[src/rtl/scmp_uart.sv]
// scmp_uart: 8N1 UART on the SC/MP bus with 16x RX oversampling and RX/TX FIFOs.
// Optional SCMP_UART_IRQ_EN adds control register 4 and a registered irq.
module scmp_uart #(
    parameter int CLK_HZ   = 8000000,
    parameter int BAUD     = 2400,
    parameter int RX_DEPTH = 16,
    parameter int TX_DEPTH = 4
) (
    input  logic       ram_clk,
    input  logic       rst_n,
    input  logic       sel,
    input  logic [2:0] addr,
    input  logic       rd_n,
    input  logic       wr_n,
    input  logic [7:0] din,
    output logic [7:0] dout,
    input  logic       ser_rx,
    output logic       ser_tx,
    output logic       irq
);
    localparam int DIV_RST = CLK_HZ / (16 * BAUD);
    localparam int RXAW = $clog2(RX_DEPTH);
    localparam int TXAW = $clog2(TX_DEPTH);
    localparam logic [15:0] DIV_INIT = 16'(DIV_RST);
    localparam logic [15:0] TICK_INIT = (DIV_RST > 1) ? 16'(DIV_RST - 1) : 16'd0;
    localparam logic [RXAW:0] RX_FULLC = (RXAW + 1)'(RX_DEPTH);
    localparam logic [TXAW:0] TX_FULLC = (TXAW + 1)'(TX_DEPTH);

    typedef enum logic [1:0] {RX_IDLE, RX_START, RX_DATA, RX_STOP} rx_state_t;
    typedef enum logic [1:0] {TX_IDLE, TX_START, TX_DATA, TX_STOP} tx_state_t;

    logic       rd_q, wr_q, rd_pend;
    logic [2:0] rd_addr, mux_addr;
    logic       rd_start, rd_end, wr_fire;
    logic [7:0] rd_data, status;

    assign rd_start = sel & rd_q & ~rd_n;
    assign wr_fire  = sel & wr_q & ~wr_n;
    assign rd_end   = rd_pend & ~rd_q & rd_n;

    always_ff @(posedge ram_clk or negedge rst_n) begin
        if (!rst_n) begin
            rd_q    <= 1'b1;
            wr_q    <= 1'b1;
            rd_pend <= 1'b0;
            rd_addr <= 3'd0;
        end else begin
            rd_q <= rd_n;
            wr_q <= wr_n;
            if (rd_start) begin
                rd_addr <= addr;
                rd_pend <= 1'b1;
            end else if (rd_end) begin
                rd_pend <= 1'b0;
            end
        end
    end

    logic [15:0] div_q, tick_cnt;
    logic        tick;

    assign tick = (tick_cnt == 16'd0);

    always_ff @(posedge ram_clk or negedge rst_n) begin
        if (!rst_n) begin
            div_q    <= DIV_INIT;
            tick_cnt <= TICK_INIT;
        end else begin
            if (wr_fire && addr == 3'd2) div_q[7:0] <= din;
            if (wr_fire && addr == 3'd3) div_q[15:8] <= din;
            if (tick) tick_cnt <= (div_q == 16'd0) ? 16'd0 : div_q - 16'd1;
            else      tick_cnt <= tick_cnt - 16'd1;
        end
    end

    logic rx_s1, rxs;

    always_ff @(posedge ram_clk or negedge rst_n) begin
        if (!rst_n) begin
            rx_s1 <= 1'b1;
            rxs   <= 1'b1;
        end else begin
            rx_s1 <= ser_rx;
            rxs   <= rx_s1;
        end
    end

    logic [7:0]      rx_mem [RX_DEPTH];
    logic [RXAW-1:0] rx_wp, rx_rp;
    logic [RXAW:0]   rx_cnt;
    logic            rx_empty, rx_full, rx_push, rx_put, rx_pop;
    logic [7:0]      rx_sh;

    assign rx_empty = (rx_cnt == '0);
    assign rx_full  = (rx_cnt == RX_FULLC);
    assign rx_put   = rx_push & ~rx_full;
    assign rx_pop   = rd_end & (rd_addr == 3'd0) & ~rx_empty;

    always_ff @(posedge ram_clk) begin
        if (rx_put) rx_mem[rx_wp] <= rx_sh;
    end

    always_ff @(posedge ram_clk or negedge rst_n) begin
        if (!rst_n) begin
            rx_wp  <= '0;
            rx_rp  <= '0;
            rx_cnt <= '0;
        end else begin
            if (rx_put) rx_wp <= rx_wp + RXAW'(1);
            if (rx_pop) rx_rp <= rx_rp + RXAW'(1);
            case ({rx_put, rx_pop})
                2'b10:   rx_cnt <= rx_cnt + (RXAW + 1)'(1);
                2'b01:   rx_cnt <= rx_cnt - (RXAW + 1)'(1);
                default: rx_cnt <= rx_cnt;
            endcase
        end
    end

    logic [7:0]      tx_mem [TX_DEPTH];
    logic [TXAW-1:0] tx_wp, tx_rp;
    logic [TXAW:0]   tx_cnt;
    logic            tx_empty, tx_full, tx_put, tx_pop, txo_set;

    assign tx_empty = (tx_cnt == '0);
    assign tx_full  = (tx_cnt == TX_FULLC);
    assign tx_put   = wr_fire & (addr == 3'd0) & ~tx_full;
    assign txo_set  = wr_fire & (addr == 3'd0) & tx_full;

    always_ff @(posedge ram_clk) begin
        if (tx_put) tx_mem[tx_wp] <= din;
    end

    always_ff @(posedge ram_clk or negedge rst_n) begin
        if (!rst_n) begin
            tx_wp  <= '0;
            tx_rp  <= '0;
            tx_cnt <= '0;
        end else begin
            if (tx_put) tx_wp <= tx_wp + TXAW'(1);
            if (tx_pop) tx_rp <= tx_rp + TXAW'(1);
            case ({tx_put, tx_pop})
                2'b10:   tx_cnt <= tx_cnt + (TXAW + 1)'(1);
                2'b01:   tx_cnt <= tx_cnt - (TXAW + 1)'(1);
                default: tx_cnt <= tx_cnt;
            endcase
        end
    end

    // RX: 8 ticks to mid-start, then one sample every 16 ticks
    rx_state_t rx_st, rx_st_d;
    logic [3:0] rx_tc, rx_tc_d;
    logic [2:0] rx_bc, rx_bc_d;
    logic [7:0] rx_sh_d;
    logic       frm_set;

    always_ff @(posedge ram_clk or negedge rst_n) begin
        if (!rst_n) begin
            rx_st <= RX_IDLE;
            rx_tc <= 4'd0;
            rx_bc <= 3'd0;
            rx_sh <= 8'd0;
        end else begin
            rx_st <= rx_st_d;
            rx_tc <= rx_tc_d;
            rx_bc <= rx_bc_d;
            rx_sh <= rx_sh_d;
        end
    end

    always_comb begin
        rx_st_d = rx_st;
        rx_tc_d = rx_tc;
        rx_bc_d = rx_bc;
        rx_sh_d = rx_sh;
        rx_push = 1'b0;
        frm_set = 1'b0;
        case (rx_st)
            RX_IDLE: begin
                if (!rxs) begin
                    rx_st_d = RX_START;
                    rx_tc_d = 4'd0;
                end
            end
            RX_START: begin
                if (tick) begin
                    if (rx_tc == 4'd7) begin
                        rx_tc_d = 4'd0;
                        rx_bc_d = 3'd0;
                        rx_st_d = rxs ? RX_IDLE : RX_DATA;
                    end else begin
                        rx_tc_d = rx_tc + 4'd1;
                    end
                end
            end
            RX_DATA: begin
                if (tick) begin
                    rx_tc_d = rx_tc + 4'd1;
                    if (rx_tc == 4'd15) begin
                        rx_sh_d = {rxs, rx_sh[7:1]};
                        rx_bc_d = rx_bc + 3'd1;
                        if (rx_bc == 3'd7) rx_st_d = RX_STOP;
                    end
                end
            end
            RX_STOP: begin
                if (tick) begin
                    rx_tc_d = rx_tc + 4'd1;
                    if (rx_tc == 4'd15) begin
                        rx_push = rxs;
                        frm_set = ~rxs;
                        rx_st_d = RX_IDLE;
                    end
                end
            end
            default: rx_st_d = RX_IDLE;
        endcase
    end

    // TX: stop end reloads directly so back-to-back frames have no gap
    tx_state_t tx_st, tx_st_d;
    logic [3:0] tx_tc, tx_tc_d;
    logic [2:0] tx_bc, tx_bc_d;
    logic [7:0] tx_sh, tx_sh_d;
    logic       ser_tx_d, tx_idle;

    assign tx_idle = tx_empty & (tx_st == TX_IDLE);

    always_ff @(posedge ram_clk or negedge rst_n) begin
        if (!rst_n) begin
            tx_st  <= TX_IDLE;
            tx_tc  <= 4'd0;
            tx_bc  <= 3'd0;
            tx_sh  <= 8'd0;
            ser_tx <= 1'b1;
        end else begin
            tx_st  <= tx_st_d;
            tx_tc  <= tx_tc_d;
            tx_bc  <= tx_bc_d;
            tx_sh  <= tx_sh_d;
            ser_tx <= ser_tx_d;
        end
    end

    always_comb begin
        tx_st_d = tx_st;
        tx_tc_d = tx_tc;
        tx_bc_d = tx_bc;
        tx_sh_d = tx_sh;
        tx_pop  = 1'b0;
        case (tx_st)
            TX_IDLE: begin
                if (!tx_empty) begin
                    tx_pop  = 1'b1;
                    tx_sh_d = tx_mem[tx_rp];
                    tx_tc_d = 4'd0;
                    tx_st_d = TX_START;
                end
            end
            TX_START: begin
                if (tick) begin
                    tx_tc_d = tx_tc + 4'd1;
                    if (tx_tc == 4'd15) begin
                        tx_bc_d = 3'd0;
                        tx_st_d = TX_DATA;
                    end
                end
            end
            TX_DATA: begin
                if (tick) begin
                    tx_tc_d = tx_tc + 4'd1;
                    if (tx_tc == 4'd15) begin
                        tx_sh_d = {1'b1, tx_sh[7:1]};
                        tx_bc_d = tx_bc + 3'd1;
                        if (tx_bc == 3'd7) tx_st_d = TX_STOP;
                    end
                end
            end
            TX_STOP: begin
                if (tick) begin
                    tx_tc_d = tx_tc + 4'd1;
                    if (tx_tc == 4'd15) begin
                        if (!tx_empty) begin
                            tx_pop  = 1'b1;
                            tx_sh_d = tx_mem[tx_rp];
                            tx_st_d = TX_START;
                        end else begin
                            tx_st_d = TX_IDLE;
                        end
                    end
                end
            end
            default: tx_st_d = TX_IDLE;
        endcase
        case (tx_st_d)
            TX_START: ser_tx_d = 1'b0;
            TX_DATA:  ser_tx_d = tx_sh_d[0];
            default:  ser_tx_d = 1'b1;
        endcase
    end

    logic ovr, frm, txo, stat_clr;

    assign stat_clr = rd_end & (rd_addr == 3'd1);

    always_ff @(posedge ram_clk or negedge rst_n) begin
        if (!rst_n) begin
            ovr <= 1'b0;
            frm <= 1'b0;
            txo <= 1'b0;
        end else begin
            ovr <= (rx_push & rx_full) | (ovr & ~stat_clr);
            frm <= frm_set | (frm & ~stat_clr);
            txo <= txo_set | (txo & ~stat_clr);
        end
    end

    assign status = {tx_idle, 2'b00, txo, frm, ovr, ~tx_full, ~rx_empty};

`ifdef SCMP_UART_IRQ_EN
    logic [1:0] ctrl;
    logic       irq_q;

    always_ff @(posedge ram_clk or negedge rst_n) begin
        if (!rst_n) begin
            ctrl  <= 2'b00;
            irq_q <= 1'b0;
        end else begin
            if (wr_fire && addr == 3'd4) ctrl <= din[1:0];
            irq_q <= (ctrl[0] & ~rx_empty) | (ctrl[1] & tx_idle);
        end
    end

    assign irq = irq_q;
`else
    assign irq = 1'b0;
`endif

    // the address is steered straight through on read start so dout lands next cycle
    assign mux_addr = rd_start ? addr : rd_addr;

    always_comb begin
        rd_data = 8'hFF;
        case (mux_addr)
            3'd0: if (!rx_empty) rd_data = rx_mem[rx_rp];
            3'd1: rd_data = status;
            3'd2: rd_data = div_q[7:0];
            3'd3: rd_data = div_q[15:8];
`ifdef SCMP_UART_IRQ_EN
            3'd4: rd_data = {6'b000000, ctrl};
`endif
            default: rd_data = 8'hFF;
        endcase
    end

    always_ff @(posedge ram_clk or negedge rst_n) begin
        if (!rst_n) dout <= 8'h00;
        else        dout <= rd_data;
    end

endmodule

[config.mk]
export PLATFORM = asap7
export DESIGN_NAME = scmp_uart
export DESIGN_NICKNAME = d
export VERILOG_FILES = /design/src/rtl/scmp_uart.sv
export SDC_FILE = /design/constraint.sdc
export NUM_CORES = 1
export LEC_CHECK = 0
export ABC_AREA = 0
export BUFFER_PORTS_ARGS = -buffer_cell BUFx2_ASAP7_75t_R
export CORE_ASPECT_RATIO = 1.25
export CORE_MARGIN = 0.75
export CORE_UTILIZATION = 40
export CORNER = TC
export CTS_BUF_LIST = BUFx16f_ASAP7_75t_R
export DETAILED_ROUTE_END_ITERATION = 6
export PLACE_DENSITY = 0.65
export RECOVER_POWER = 25
export SLEW_MARGIN = 20
export SYNTH_ARGS = -nofsm -noshare
export SYNTH_HDL_FRONTEND = slang
export SYNTH_SLANG_ARGS = --single-unit
[constraint.sdc]
# times in ps, capacitances in fF
create_clock -name ram_clk -period 795 [get_ports ram_clk]
set_input_delay 159 -clock ram_clk [delete_from_list [all_inputs] [get_ports ram_clk]]
set_output_delay 159 -clock ram_clk [all_outputs]
set_load 2 [all_outputs]
# Word-level counts from Yosys, hierarchy flattened
# Memories as Yosys holds them, arrays and structs flattened.
# Index checks and enable logic that the tools add are counted.
word_totals:
  reg_bits: 106
  n_memories: 2
  ram_bits: 160
  word_cells: 210
mem_list:
  columns: ["memory", "words", "width", "rd", "rd_clocked_by_memory_dff", "wr", "line_no", "rtl"]
  rows:
  - ["rx_mem", 16, 8, 1, 0, 1, "88", "logic [7:0] rx_mem [RX_DEPTH];"]
  - ["tx_mem", 4, 8, 1, 0, 1, "119", "logic [7:0] tx_mem [TX_DEPTH];"]
op_classes:
  n_eq_ne: 42
  addsub: 14
  reduce_logical: 26
  mux: 68
  bitwise: 29
ops:
  columns: ["operator", "count"]
  rows:
  - ["8-bit 2-to-1 mux", 6]
  - ["2-bit 2-to-1 mux", 17]
  - ["16-bit logical NOT", 2]
  - ["16-bit 2-to-1 mux", 2]
  - ["8-bit one-hot mux with 4 select lines", 1]
  - ["16-bit by 1-bit subtractor with 16-bit output (second input constant)", 2]
  - ["2-bit inequality test (second input constant)", 15]
  - ["3-bit 2-to-1 mux", 9]
  - ["4-bit 2-to-1 mux", 6]
  - ["8-bit one-hot mux with 3 select lines", 1]
  - ["1-bit AND", 18]
  - ["3-bit one-hot mux with 2 select lines", 3]
  - ["4-bit by 1-bit adder with 4-bit output (second input constant)", 4]
  - ["1-bit 2-to-1 mux", 16]
  - ["2-bit one-hot mux with 4 select lines", 2]
  - ["5-bit AND reduction", 3]
  - ["2-bit equality test (second input constant)", 7]
  - ["3-bit by 2-bit equality test with 1-bit output (second input constant)", 4]
  - ["3-bit logical NOT", 4]
  - ["4-bit one-hot mux with 3 select lines", 1]
  - ["2-bit by 1-bit equality test with 1-bit output (second input constant)", 5]
  - ["5-bit one-hot mux with 2 select lines", 1]
  - ["2-bit nonzero test", 5]
  - ["3-bit by 1-bit adder with 3-bit output (second input constant)", 3]
  - ["23 further kinds", 42]

# Logic depth before layout (Yosys ltp)
# Gate-level depths: netlist (run 1).
depth:
  word_depth: 7
  depth_mapped: 13
  depth_no_buf: 11

# Least setup slack after synthesis (run 1)
# No wires, ideal clock.
synth_path:
  path_kind: "input -> register"
  startpoint: "in rd_n"
  endpoint: "reg rx_cnt[3]"
  cell_stages: 11
  setup_time_ps: 8.6
  path_slack_ps: 348.3
  required_ps: 786.4
  n_path_buf: 0
  arrival_ps: 438.1
  cell_sequence: "AND4x1 AND3x1 NAND2x1 NOR2x1 FAx1 INVx1 FAx1 INVx1 AND3x1 AO21x1 XNOR2x2"
synth_between:
  elab_chain_len: 5
synth_rtl:
  columns: ["item", "line_no", "rtl"]
  rows:
  - ["from (decl)", "13", "input logic rd_n,"]
  - ["1-bit AND *", "39", "assign rd_end = rd_pend & ~rd_q & rd_n;"]
  - ["1-bit AND * (2 in series)", "97", "assign rx_pop = rd_end & (rd_addr == 3'd0) & ~rx_empty;"]
  - ["2-bit by 1-bit equality test with 1-bit output / 2-bit equality test (equally long branches)", "111", "case ({rx_put, rx_pop})"]
  - ["5-bit one-hot mux with 2 select lines / 2-bit nonzero test (equally long branches)", null, null]
  - ["to (signal assigned)", "112", "2'b10: rx_cnt <= rx_cnt + (RXAW + 1)'(1);"]
  - ["to (signal assigned)", "113", "2'b01: rx_cnt <= rx_cnt - (RXAW + 1)'(1);"]
  - ["to (signal assigned)", "114", "default: rx_cnt <= rx_cnt;"]
  - ["to (decl)", "90", "logic [RXAW:0] rx_cnt;"]
# Every way passes the cells marked *; elsewhere a longest branch is shown, timed or not.
# A chain may end at the register's enable or synchronous reset.

# Final worst setup path (run 1)
layout_path:
  startpoint: "reg tick_cnt[0]"
  endpoint: "reg rx_cnt[3]"
layout_between:
  elab_chain_len: 6
layout_rtl:
  columns: ["item", "line_no", "rtl"]
  rows:
  - ["from (decl)", "59", "logic [15:0] div_q, tick_cnt;"]
  - ["from (signal assigned)", "71", "if (tick) tick_cnt <= (div_q == 16'd0) ? 16'd0 : div_q - 16'd1;"]
  - ["from (signal assigned)", "72", "else tick_cnt <= tick_cnt - 16'd1;"]
  - ["16-bit logical NOT *", "62", "assign tick = (tick_cnt == 16'd0);"]
  - ["1-bit 2-to-1 mux *", "206", "if (tick) begin"]
  - ["1-bit 2-to-1 mux *", "177", "case (rx_st)"]
  - ["1-bit AND *", "96", "assign rx_put = rx_push & ~rx_full;"]
  - ["2-bit by 1-bit equality test with 1-bit output / 2-bit equality test (equally long branches)", "111", null]
  - ["5-bit one-hot mux with 2 select lines / 2-bit nonzero test (equally long branches)", null, null]
# Marked as above.

==> results of run 1 <==
synthesized netlist by cell type, drive strengths merged:
cell,instances
OR2,17
AO21,53
AOI21,9
INV,154
OR4,21
AO31,1
NOR3,2
OA211,83
AND2,25
XOR2,4
XNOR2,35
AOI22,3
TIEHI,1
NAND3,6
AO32,12
OR5,4
AOI211,1
OA21,222
AO221,7
OR3,70
AND5,9
FA,2
BUF,110
DFFHQN,160
OAI22,2
AND4,18
OAI21,19
DFFASRHQN,106
TIELO,1
AND3,34
NOR2,24
AO22,2
NAND2,287
placed cells by master, fill, tap and decap left out, types with 5 or more instances in the layout:
master,synthesis,final
AO221x1,7,7
OR4x1,21,21
AO21x1,53,53
AND3x1,34,34
BUFx2,82,26
AND5x1,7,7
NAND2x1,287,287
BUFx16f,0,17
AND4x1,17,17
INVx1,153,160
TIEHIx1,1,106
DFFHQNx1,160,160
NAND3x1,5,5
XNOR2x2,35,35
DFFASRHQNx1,106,106
OR2x2,17,17
AND2x2,25,25
NOR2x1,24,24
OA21x2,222,222
AOI21x1,9,9
OAI21x1,19,19
AO32x1,12,12
OA211x2,83,83
OR3x1,70,70
through the flow:
step	worst slack, ps	hold WS [ps]	utilization
after floorplan	348.3	46.63	-
final	254.2	46.61	0.4233
after detailed placement	261.8	47.45	0.4098
after global routing	240.3	47.43	0.4233
after global placement	272.7	47.60	0.4098
after CTS	256.7	46.92	0.4226
path summary, 6_finish.rpt:
kind / slack (ps) / cells past startpoint / start / to
min in group asynchronous: 117 / 1 / rst_n / tx_wp[0]
hold reg to reg: 47 / 1 / rx_s1 / rxs
hold / removal: 47 / 1 / rx_s1 / rxs
setup / recovery: 254 / 11 / tick_cnt[0] / rx_cnt[3]
max in group asynchronous: 376 / 2 / rst_n / div_q[4]
setup reg to reg: 254 / 11 / tick_cnt[0] / rx_cnt[3]
layer usage:
metal	part of all wire	global-route usage
M3	0.52	0.1766
M6	0	0
M7	0	0
M4	0.065	0.01060
M2	0.39	0.1904
M5	0.021	0.01421
power by group:
part	internal (W)	switching (W)
Sequential	0.000402	0.0000314
Clock	0.000152	0.000142
Combinational	0.0000778	0.0000793
cell families after synthesis:
| kind of cell | synth area share |
|---|---|
| flops | 0.4307 |
| compound gates | 0.2185 |
| fa+ha+maj | 0.002025 |
| other cells | 0.0004339 |
| xor+xnor | 0.03102 |
| simple gates | 0.2344 |
| buf+inv | 0.08294 |
flip-flops by register name (all words and copies together) (netlist names), 2 cells and up:
name and cells:
div_q 16, dout 8, rd_addr 3, rx_bc 3, rx_cnt 5, rx_mem 128, rx_rp 4, rx_sh 8
rx_st 2, rx_tc 4, rx_wp 4, tick_cnt 16, tx_bc 3, tx_cnt 3, tx_mem 32, tx_rp 2
tx_sh 8, tx_st 2, tx_tc 4, tx_wp 2
area by class of cell:
cell class	instances	area [um^2]
clock buffer	17	5.453
clock inverter	11	0.9185
fill	2427	287.0
inverter	154	6.751
multi-input combinational	972	97.98
sequential	266	86.84
tap	184	5.365
tie	107	4.680
timing repair buffer	30	2.654
critical path: stages, from the launching register on:
cell,delay (ps)
DFFASRHQNx1,75
AND4x1,69
AND4x2,80
AND3x1,69
NOR2x1,46
FAx1,39
INVx1,24
FAx1,32
INVx1,14
AND3x1,17
AO21x1,23
XNOR2x2,29
==> flow_summary.json, run 1 <==
{
  "die_w_um": 21.58,
  "synth_cells": 1504,
  "num_vias": 12830,
  "wl_m4_um": 250,
  "initial_core_util": 0.4052,
  "avgSynthCellArea_um2": 0.1341,
  "synth_cell_types": 41,
  "place_area_um2": 203.9,
  "pin_count": 27,
  "grt_pass1_vias": 11440,
  "min_period_over_period": 0.6803,
  "required_ps": 846,
  "drc": 0,
  "dr.pass1.iters": 4,
  "clkTransAtPathRegs_ps": 16,
  "crit_type": "flip-flop to flip-flop",
  "drt-total-wl_um": 3855,
  "crit_path_max_fanout": 15,
  "setup_viol": 0,
  "postCtsSetupRepairBufs": 0,
  "stdcell_count": 1741,
  "grt_max_degree": 110,
  "hold_buffers": 0,
  "synth-seq-area-share": 0.4307,
  "grt_use_total": 0.08100,
  "wire_per_inst_um": 2.214,
  "synth_area_leaders": "DFFHQNx1 23%, DFFASRHQNx1 20%, NAND2x1 12%, OA21x2 11%, OA211x2 4.8%",
  "dieArea_um2": 574.1,
  "coreArea_um2": 497.6,
  "violations": "max-slew violations",
  "drt-initial-drc-count": 297,
  "grt_pass1_wl_um": 6044,
  "route.m3.wl_um": 2019,
  "drive_above_1_share": 0.2845,
  "irDropWorstVdd_uv": 1625,
  "die_h_um": 26.60,
  "maxSlewViolCount": 72,
  "area.growth.synth_to_final_pct": 4.469,
  "tightest_slew_ps": 398.2,
  "endpoint_kind": "flip-flop",
  "rows": 92,
  "rsz0062_at_grt": "false",
  "maxCapViolations": 0,
  "max_freq_ghz": 1.849,
  "wl_m2_um": 1505,
  "ant_nets": 0,
  "clock_skew_ps": 8.346,
  "numPortBuffers": 25,
  "cp.arrival_ps": 592,
  "fin_crit_ps": 540.8,
  "yosysTopAreaCellShare": 0.2314,
  "start_kind": "flip-flop",
  "cts_resized": 0,
  "power_density_nw_per_um2": 4202,
  "clk_path_buf_depth": 3,
  "total_power_w": 0.0008851,
  "cts.htree.levels": 1,
  "yosysWarnings": 1,
  "gr-total-overflow": 0,
  "hold_class": "flip-flop to flip-flop",
  "cts_root_buf": "BUFx16f",
  "dpl.hpwl_um": 2621,
  "postLayoutCellArea_um2": 210.6,
  "setup_tns_ps": 0,
  "gp_congestion": 0.5875,
  "relSlewSlack": -0.2444,
  "placed_cells": 1712,
  "synth_seq_cells": 266,
  "netlist_area_um2": 201.6,
  "numCtsBuffers": 16,
  "clk_latency_ps": 72,
  "nets": 1566,
  "cts_tree": "built",
  "yosysTopAreaCell": "DFFHQNx1",
  "p_leak_nw": 193.0,
  "diodes": 0,
  "status": "finished, violations left",
  "hold_viol_final": 0,
  "via_per_inst": 7.371,
  "cts.sinks": 266
}
Note: power is estimated with default switching activity, not from simulation.
==> inputs of run 2 (changes only) <==
--- a/config.mk
+++ b/config.mk
@@ -5,7 +5,7 @@
 export SDC_FILE = /design/constraint.sdc
 export NUM_CORES = 1
 export LEC_CHECK = 0
-export ABC_AREA = 0
+export ABC_AREA = 1
 export BUFFER_PORTS_ARGS = -buffer_cell BUFx2_ASAP7_75t_R
 export CORE_ASPECT_RATIO = 1.25
 export CORE_MARGIN = 0.75
==> constraint.sdc (replaced) <==
# times in ps, capacitances in fF
create_clock -name ram_clk -period 540 [get_ports ram_clk]
set_input_delay 108 -clock ram_clk [delete_from_list [all_inputs] [get_ports ram_clk]]
set_output_delay 108 -clock ram_clk [all_outputs]
set_load 2 [all_outputs]
==> run 2 against run 1 <==
Net effect:
- the run now ends clean
- sequential cell count did not move
- global-route usage rose by 0.57 points
- first-iteration DRC count fell by 12%
- routed wire length rose by 11%
- sequential power rose by 43%
- setup slack got worse by 170 ps
- critical path depth fell by 2
- via count rose by 6.4%
- clock skew rose by 0.54 ps
- combinational power rose by 15%
==> flow_summary.json, run 2 <==
{
  "synth_compound_area_frac": 0.2417,
  "synthAdderAreaFrac": 0.001972,
  "startpoint": "tick_cnt[0]",
  "cts_root_buf": "BUFx16f",
  "p_leak_nw": 190.1,
  "drt-total-wl_um": 4276,
  "clk_latency_ps": 73,
  "crit_chain": "NAND2x2 > NOR2x2 > NAND2x2 > NOR3x2 > NAND3x2 > OR3x2 > INVx4 > AO21x1 > NAND2x2",
  "crit_type": "flip-flop to flip-flop",
  "start_kind": "flip-flop",
  "numCtsBuffers": 16,
  "maxSlewViolCount": 0,
  "dpl.hpwl_um": 2878,
  "reg_top3": "rx_mem: 128 flops, tx_mem: 32 flops",
  "placed_cells": 1819,
  "switchingPower_w": 0.0003490,
  "synth-seq-area-share": 0.4195,
  "wl_m2_um": 1659,
  "grt_max_degree": 53,
  "rsz0062_at_grt": "false",
  "wl_m4_um": 259,
  "synth_cells": 1584,
  "p_comb_frac": 0.144,
  "gp_congestion": 0.5505,
  "clkPwrFrac": 0.360,
  "die_w_um": 21.85,
  "setup.worst_path.end": "rx_mem[11][3]",
  "irDropWorstVdd_uv": 3623,
  "yosysMostFrequentCell": "AO21x1",
  "layout_commonest_cell": "AO21x1",
  "reg2reg_from": "tick_cnt[0]",
  "dr.pass1.iters": 6,
  "num_vias": 13660,
  "grt_use_total": 0.08667,
  "numPortBuffers": 25,
  "largest_register_ffs": 128,
  "area.growth.synth_to_final_pct": 5.783,
  "drc": 0,
  "r2r_end": "rx_mem[11][3]",
  "maxCapViolations": 0,
  "required_ps": 594,
  "setup_viol": 0,
  "ant_nets": 0,
  "netlist_area_um2": 207.0,
  "layout_common_cells": "325 x AO21x1, 163 x NAND2x1, 160 x DFFHQNx1",
  "tightest_slew_ps": 276.2,
  "synth_cell_types": 46,
  "max_freq_ghz": 2.204,
  "dieArea_um2": 588.4,
  "min_period_over_period": 0.8402,
  "yosysTopAreaCellShare": 0.2254,
  "register_area_um2": 86.84,
  "synth_comb_area_leader": "compound AO/OA/AOI/OAI gates",
  "sw_frac_of_total": 0.2795,
  "reg2reg_depth": 9,
  "worst_path_most_repeated_cell": "NAND2x2",
  "hold_viol_final": 0,
  "stdcell_count": 1849,
  "synth_seq_cells": 266,
  "clock_skew_ps": 8.890,
  "hold_slack_ps": 37.77,
  "hold_buffers": 0,
  "via_per_inst": 7.386,
  "gr-total-overflow": 0,
  "power_density_nw_per_um2": 5703,
  "multiInputGateArea_um2": 104.5,
  "synth_area_leaders": "DFFHQNx1 23%, DFFASRHQNx1 19%, AO21x1 14%, NAND2x1 6.9%, OR3x1 5.7%",
  "cts_tree": "built",
  "largest-register": "rx_mem",
  "rows": 93,
  "synthArstFlopShare": 0.3985,
  "coreArea_um2": 509.8,
  "r2r_slack_ps": 86,
  "cts.sinks": 266,
  "route.m3.wl_um": 2306,
  "postCtsSetupRepairBufs": 0,
  "initial_core_util": 0.4060,
  "cts_resized": 0,
  "clkTransAtPathRegs_ps": 16,
  "diodes": 0,
  "clk_path_buf_depth": 3,
  "slowest_delay_ps": 82,
  "drt-initial-drc-count": 260,
  "fin_crit_ps": 453.7,
  "yosys.area_share.simple": 0.2365,
  "cp.arrival_ps": 508,
  "setup_tns_ps": 0,
  "crit_path_max_fanout": 33,
  "yosysWarnings": 1,
  "hold_class": "primary input to flip-flop",
  "wire_per_inst_um": 2.313,
  "power.internal_w": 0.0008995,
  "netlist_top_cells_count": "325 x AO21x1, 163 x NAND2x1, 160 x DFFHQNx1, 147 x INVx1, 134 x OR3x1",
  "nets": 1672,
  "endpoint_kind": "flip-flop",
  "power_frac_seq": 0.496,
  "die_h_um": 26.93,
  "status": "finished clean",
  "drive_above_1_share": 0.1359,
  "ys.flop_type": "DFFHQNx1",
  "synth_xor_area_frac": 0.02493,
  "yosysTopAreaCell": "DFFHQNx1",
  "cts.htree.levels": 1,
  "worstHoldPathCells": 1,
  "crit_slowest_cell": "DFFASRHQNx1",
  "grt_pass1_wl_um": 6661,
  "fill_cells": 2508,
  "grt_pass1_vias": 12320,
  "avgSynthCellArea_um2": 0.1307,
  "relSlewSlack": 0.1370,
  "pin_count": 27
}
## run 2: cell types whose count changed after synthesis, sizes merged, moves of 67 or more
cell   before  now
AO21       53  326
NAND2     287  173
OA21      222   42
OA211      83    8
NOR2       24  125
OR3        70  137
## run 2: layout make-up
cell class / instances / area share
clock inverter: 10 / 0.002996
multi-input combinational: 1058 / 0.4774
inverter: 156 / 0.03209
tap: 186 / 0.02477
tie: 107 / 0.02137
timing repair buffer: 48 / 0.01838
sequential: 266 / 0.3966
clock buffer: 18 / 0.02637
## run 2: logic make-up (layout without fill, tap and decap cells)
family | after synthesis | count (layout)
AO/OA/AOI/OAI | 503 | 503
XOR/XNOR | 32 | 32
adder cells (fa/ha/maj) | 2 | 2
buffers and inverters | 258 | 232
flip-flops | 266 | 266
other | 2 | 107
AND/OR/NAND/NOR | 521 | 521
## run 2: worst max-delay path, delay by kind of cell, from the launching register on
kind            cells  cell delay (ps)
simple gates        7              232
compound gates      1               43
flops               1               82
buf+inv             1               57
## run 2: metrics by stage
| step | total power, W | utilization | worst slack, ps | instance area (um^2) |
|---|---|---|---|---|
| floorplan | 0.0007823 | - | 127.9 | 211.6 |
| global placement | 0.0008140 | 0.4158 | 76.69 | 212.0 |
| detailed placement | 0.0008161 | 0.4164 | 70.46 | 212.3 |
| CTS | 0.001254 | 0.4290 | 97.31 | 218.7 |
| global route | 0.001280 | 0.4295 | 69.16 | 219.0 |
| finish | 0.001249 | 0.4295 | 86.31 | 219.0 |
## run 2: layer usage
metal / GRT usage / up-vias / share of wire
M1: - / 5291 / -
M2: 0.2004 / 7750 / 0.39
M3: 0.1951 / 572 / 0.54
M4: 0.01104 / 43 / 0.061
M5: 0.01014 / 0 / 0.012
M6: 0 / 0 / 0
M7: 0 / - / 0
## run 2: worst min path at each step
stage / startpoint / to / slack, ps
final: ser_rx / rx_s1 / 38
after global placement: rx_s1 / rxs / 47
after floorplan: rx_s1 / rxs / 47
after global routing: ser_rx / rx_s1 / 33
after CTS: ser_rx / rx_s1 / 31
after detailed placement: rx_s1 / rxs / 48
## run 2: power groups by stage
stage                     Clock, W  Combinational (W)  Sequential [W]
after floorplan                  0           0.000155        0.000628
after global placement           0           0.000179        0.000635
after detailed placement         0           0.000180        0.000636
after CTS                 0.000452           0.000181        0.000621
after global routing      0.000468           0.000191        0.000621
final                     0.000449           0.000180        0.000620
==> inputs of run 3 (changes only) <==
--- a/config.mk
+++ b/config.mk
@@ -13,7 +13,7 @@
 export CORNER = TC
 export CTS_BUF_LIST = BUFx16f_ASAP7_75t_R
 export DETAILED_ROUTE_END_ITERATION = 6
-export PLACE_DENSITY = 0.65
+export PLACE_DENSITY = 0.67
 export RECOVER_POWER = 25
 export SLEW_MARGIN = 20
 export SYNTH_ARGS = -nofsm -noshare
==> constraint.sdc (replaced) <==
# times in ps, capacitances in fF
create_clock -name ram_clk -period 410 [get_ports ram_clk]
set_input_delay 82 -clock ram_clk [delete_from_list [all_inputs] [get_ports ram_clk]]
set_output_delay 82 -clock ram_clk [all_outputs]
set_load 2 [all_outputs]
==> run 3 against run 2 <==
Net effect:
- the run now ends with max-slew violations unresolved
- hold slack got worse by 27 ps
- utilization grew 0.37 points
- sequential cell count stayed put
- sequential share of layout area decreased by 0.34 points
- cell area rose by 0.87%
- non-clock buffer count grew 21
- routed wire length fell by 2.3%
- count of clock-buffer cells in the layout decreased by 1
- global-route usage shrank 0.20 points
- die area unchanged
- clock power is 28% higher
- largest power group unchanged
==> flow_summary.json, run 3 (synthesis gave the netlist of run 2 again) <==
{
  "grt_pass1_vias": 12270,
  "die_w_um": 21.85,
  "setup_tns_ps": 0,
  "numPortBuffers": 25,
  "maxCapViolations": 0,
  "postCtsSetupRepairBufs": 0,
  "min_period_over_period": 0.9500,
  "slowest_delay_ps": 74,
  "via_per_inst": 7.279,
  "drc": 0,
  "grt_use_total": 0.08462,
  "fin_crit_ps": 389.5,
  "nets": 1693,
  "cts_root_buf": "BUFx16f",
  "switchingPower_w": 0.0004573,
  "worst_path_most_repeated_cell": "INVx1",
  "total_power_w": 0.001632,
  "drt-total-wl_um": 4177,
  "die_h_um": 26.93,
  "violations": "max-slew violations",
  "p_comb_frac": 0.148,
  "dpl.hpwl_um": 2884,
  "crit_chain": "INVx2 > NAND2x1 > OR3x2 > NOR3x2 > NAND2x1 > OAI21x1 > INVx1 > FAx1 > INVx1 > FAx1 > INVx1 > NOR3x1 > NOR2x1 > OAI21x1",
  "clkPwrFrac": 0.352,
  "clkTransAtPathRegs_ps": 16,
  "ant_nets": 0,
  "maxSlewViolCount": 85,
  "coreArea_um2": 509.8,
  "reg_top3": "rx_mem: 128 flops, tx_mem: 32 flops",
  "hold_class": "primary input to flip-flop",
  "num_vias": 13610,
  "critPathTopFamily": "simple AND/OR/NAND/NOR gates",
  "wire_per_inst_um": 2.234,
  "power.internal_w": 0.001174,
  "layout_commonest_cell": "AO21x1",
  "clk_path_buf_depth": 3,
  "diodes": 0,
  "crit_path_max_fanout": 4,
  "largest-register": "rx_mem",
  "clock_skew_ps": 7.749,
  "rsz0062_at_grt": "false",
  "power_frac_seq": 0.501,
  "largest_register_ffs": 128,
  "cts.sinks": 266,
  "cp.arrival_ps": 440,
  "max_freq_ghz": 2.568,
  "hold_viol_final": 0,
  "numCtsBuffers": 16,
  "hold_buffers": 0,
  "grt_max_degree": 85,
  "status": "finished, violations left",
  "crit_slowest_cell": "DFFASRHQNx1",
  "crit_buf_inv": 4,
  "drt-initial-drc-count": 319,
  "irDropWorstVdd_uv": 6268,
  "pin_count": 27,
  "tightest_slew_ps": 416.1,
  "grt_pass1_wl_um": 6541,
  "cts.htree.levels": 1,
  "rows": 93,
  "start_kind": "flip-flop",
  "setup_viol": 0,
  "area.growth.synth_to_final_pct": 6.706,
  "p_leak_nw": 194.1,
  "cts_tree": "built",
  "cts_resized": 0,
  "gr-total-overflow": 0,
  "drive_above_1_share": 0.1461,
  "power_density_nw_per_um2": 7388,
  "dr.pass1.iters": 4,
  "gp_congestion": 0.5794,
  "crit_type": "flip-flop to flip-flop",
  "sw_frac_of_total": 0.2803,
  "fill_cells": 2462,
  "required_ps": 461,
  "initial_core_util": 0.4060,
  "clk_latency_ps": 72,
  "relSlewSlack": -0.3003,
  "layout_common_cells": "325 x AO21x1, 163 x NAND2x1, 160 x DFFHQNx1",
  "hold_slack_ps": 10.75,
  "dieArea_um2": 588.4,
  "endpoint_kind": "flip-flop"
}
## run 3: cell count changes in the layout (fill, tap and decap cells not counted), moves of 2 or more
cell   previous run  this run
BUFx3            16        38
INVx3             2         5
INVx2            12         9
BUFx2            28        26
## run 3: metal layers
metal | GRT usage | up-vias | wire, um
M1 | - | 5336 | -
M2 | 0.1989 | 7577 | 1584
M3 | 0.1847 | 647 | 2205
M4 | 0.01229 | 51 | 317
M5 | 0.01264 | 0 | 70
M6 | 0 | 0 | 0
M7 | 0 | - | 0
## run 3: final timing paths
path	slack, ps	start	endpoint	cells past startpoint
setup / recovery	21	rx_tc[0]	rx_cnt[3]	14
hold / removal	11	ser_rx	rx_s1	1
setup reg to reg	21	rx_tc[0]	rx_cnt[3]	14
hold reg to reg	47	rx_s1	rxs	1
max in group asynchronous	102	rst_n	ser_tx	2
min in group asynchronous	12	rst_n	rx_sh[4]	1
## run 3: layout make-up
| class | instances | area [um^2] | share of cell area |
|---|---|---|---|
| clock buffers | 17 | 5.453 | 0.02469 |
| repair buffers | 69 | 5.949 | 0.02693 |
| inverters | 156 | 7.028 | 0.03182 |
| clock inverters | 11 | 0.9623 | 0.004357 |
| flip-flops and latches | 266 | 86.84 | 0.3932 |
| multi-input cells | 1058 | 104.5 | 0.4733 |
| well taps | 186 | 5.424 | 0.02456 |
| tie cells | 107 | 4.680 | 0.02119 |
## run 3: stage by stage
step / setup WS [ps] / cell area [um^2] / util / cells
global placement: 15.99 / 214.6 / 0.4209 / 1842
global route: 0.7095 / 220.9 / 0.4332 / 1870
floorplan: 23.93 / 211.6 / - / 1689
finish: 20.52 / 220.9 / 0.4332 / 1870
CTS: 18.38 / 221.0 / 0.4335 / 1870
detailed placement: 17.48 / 214.6 / 0.4209 / 1842
## run 3: power by group through the flow
stage               registers [W]  clock network [W]  logic [W]
detailed placement       0.000837                  0   0.000241
CTS                      0.000817           0.000580   0.000242
finish                   0.000817           0.000574   0.000241
global placement         0.000836                  0   0.000239
global route             0.000819           0.000601   0.000253
floorplan                0.000827                  0   0.000204
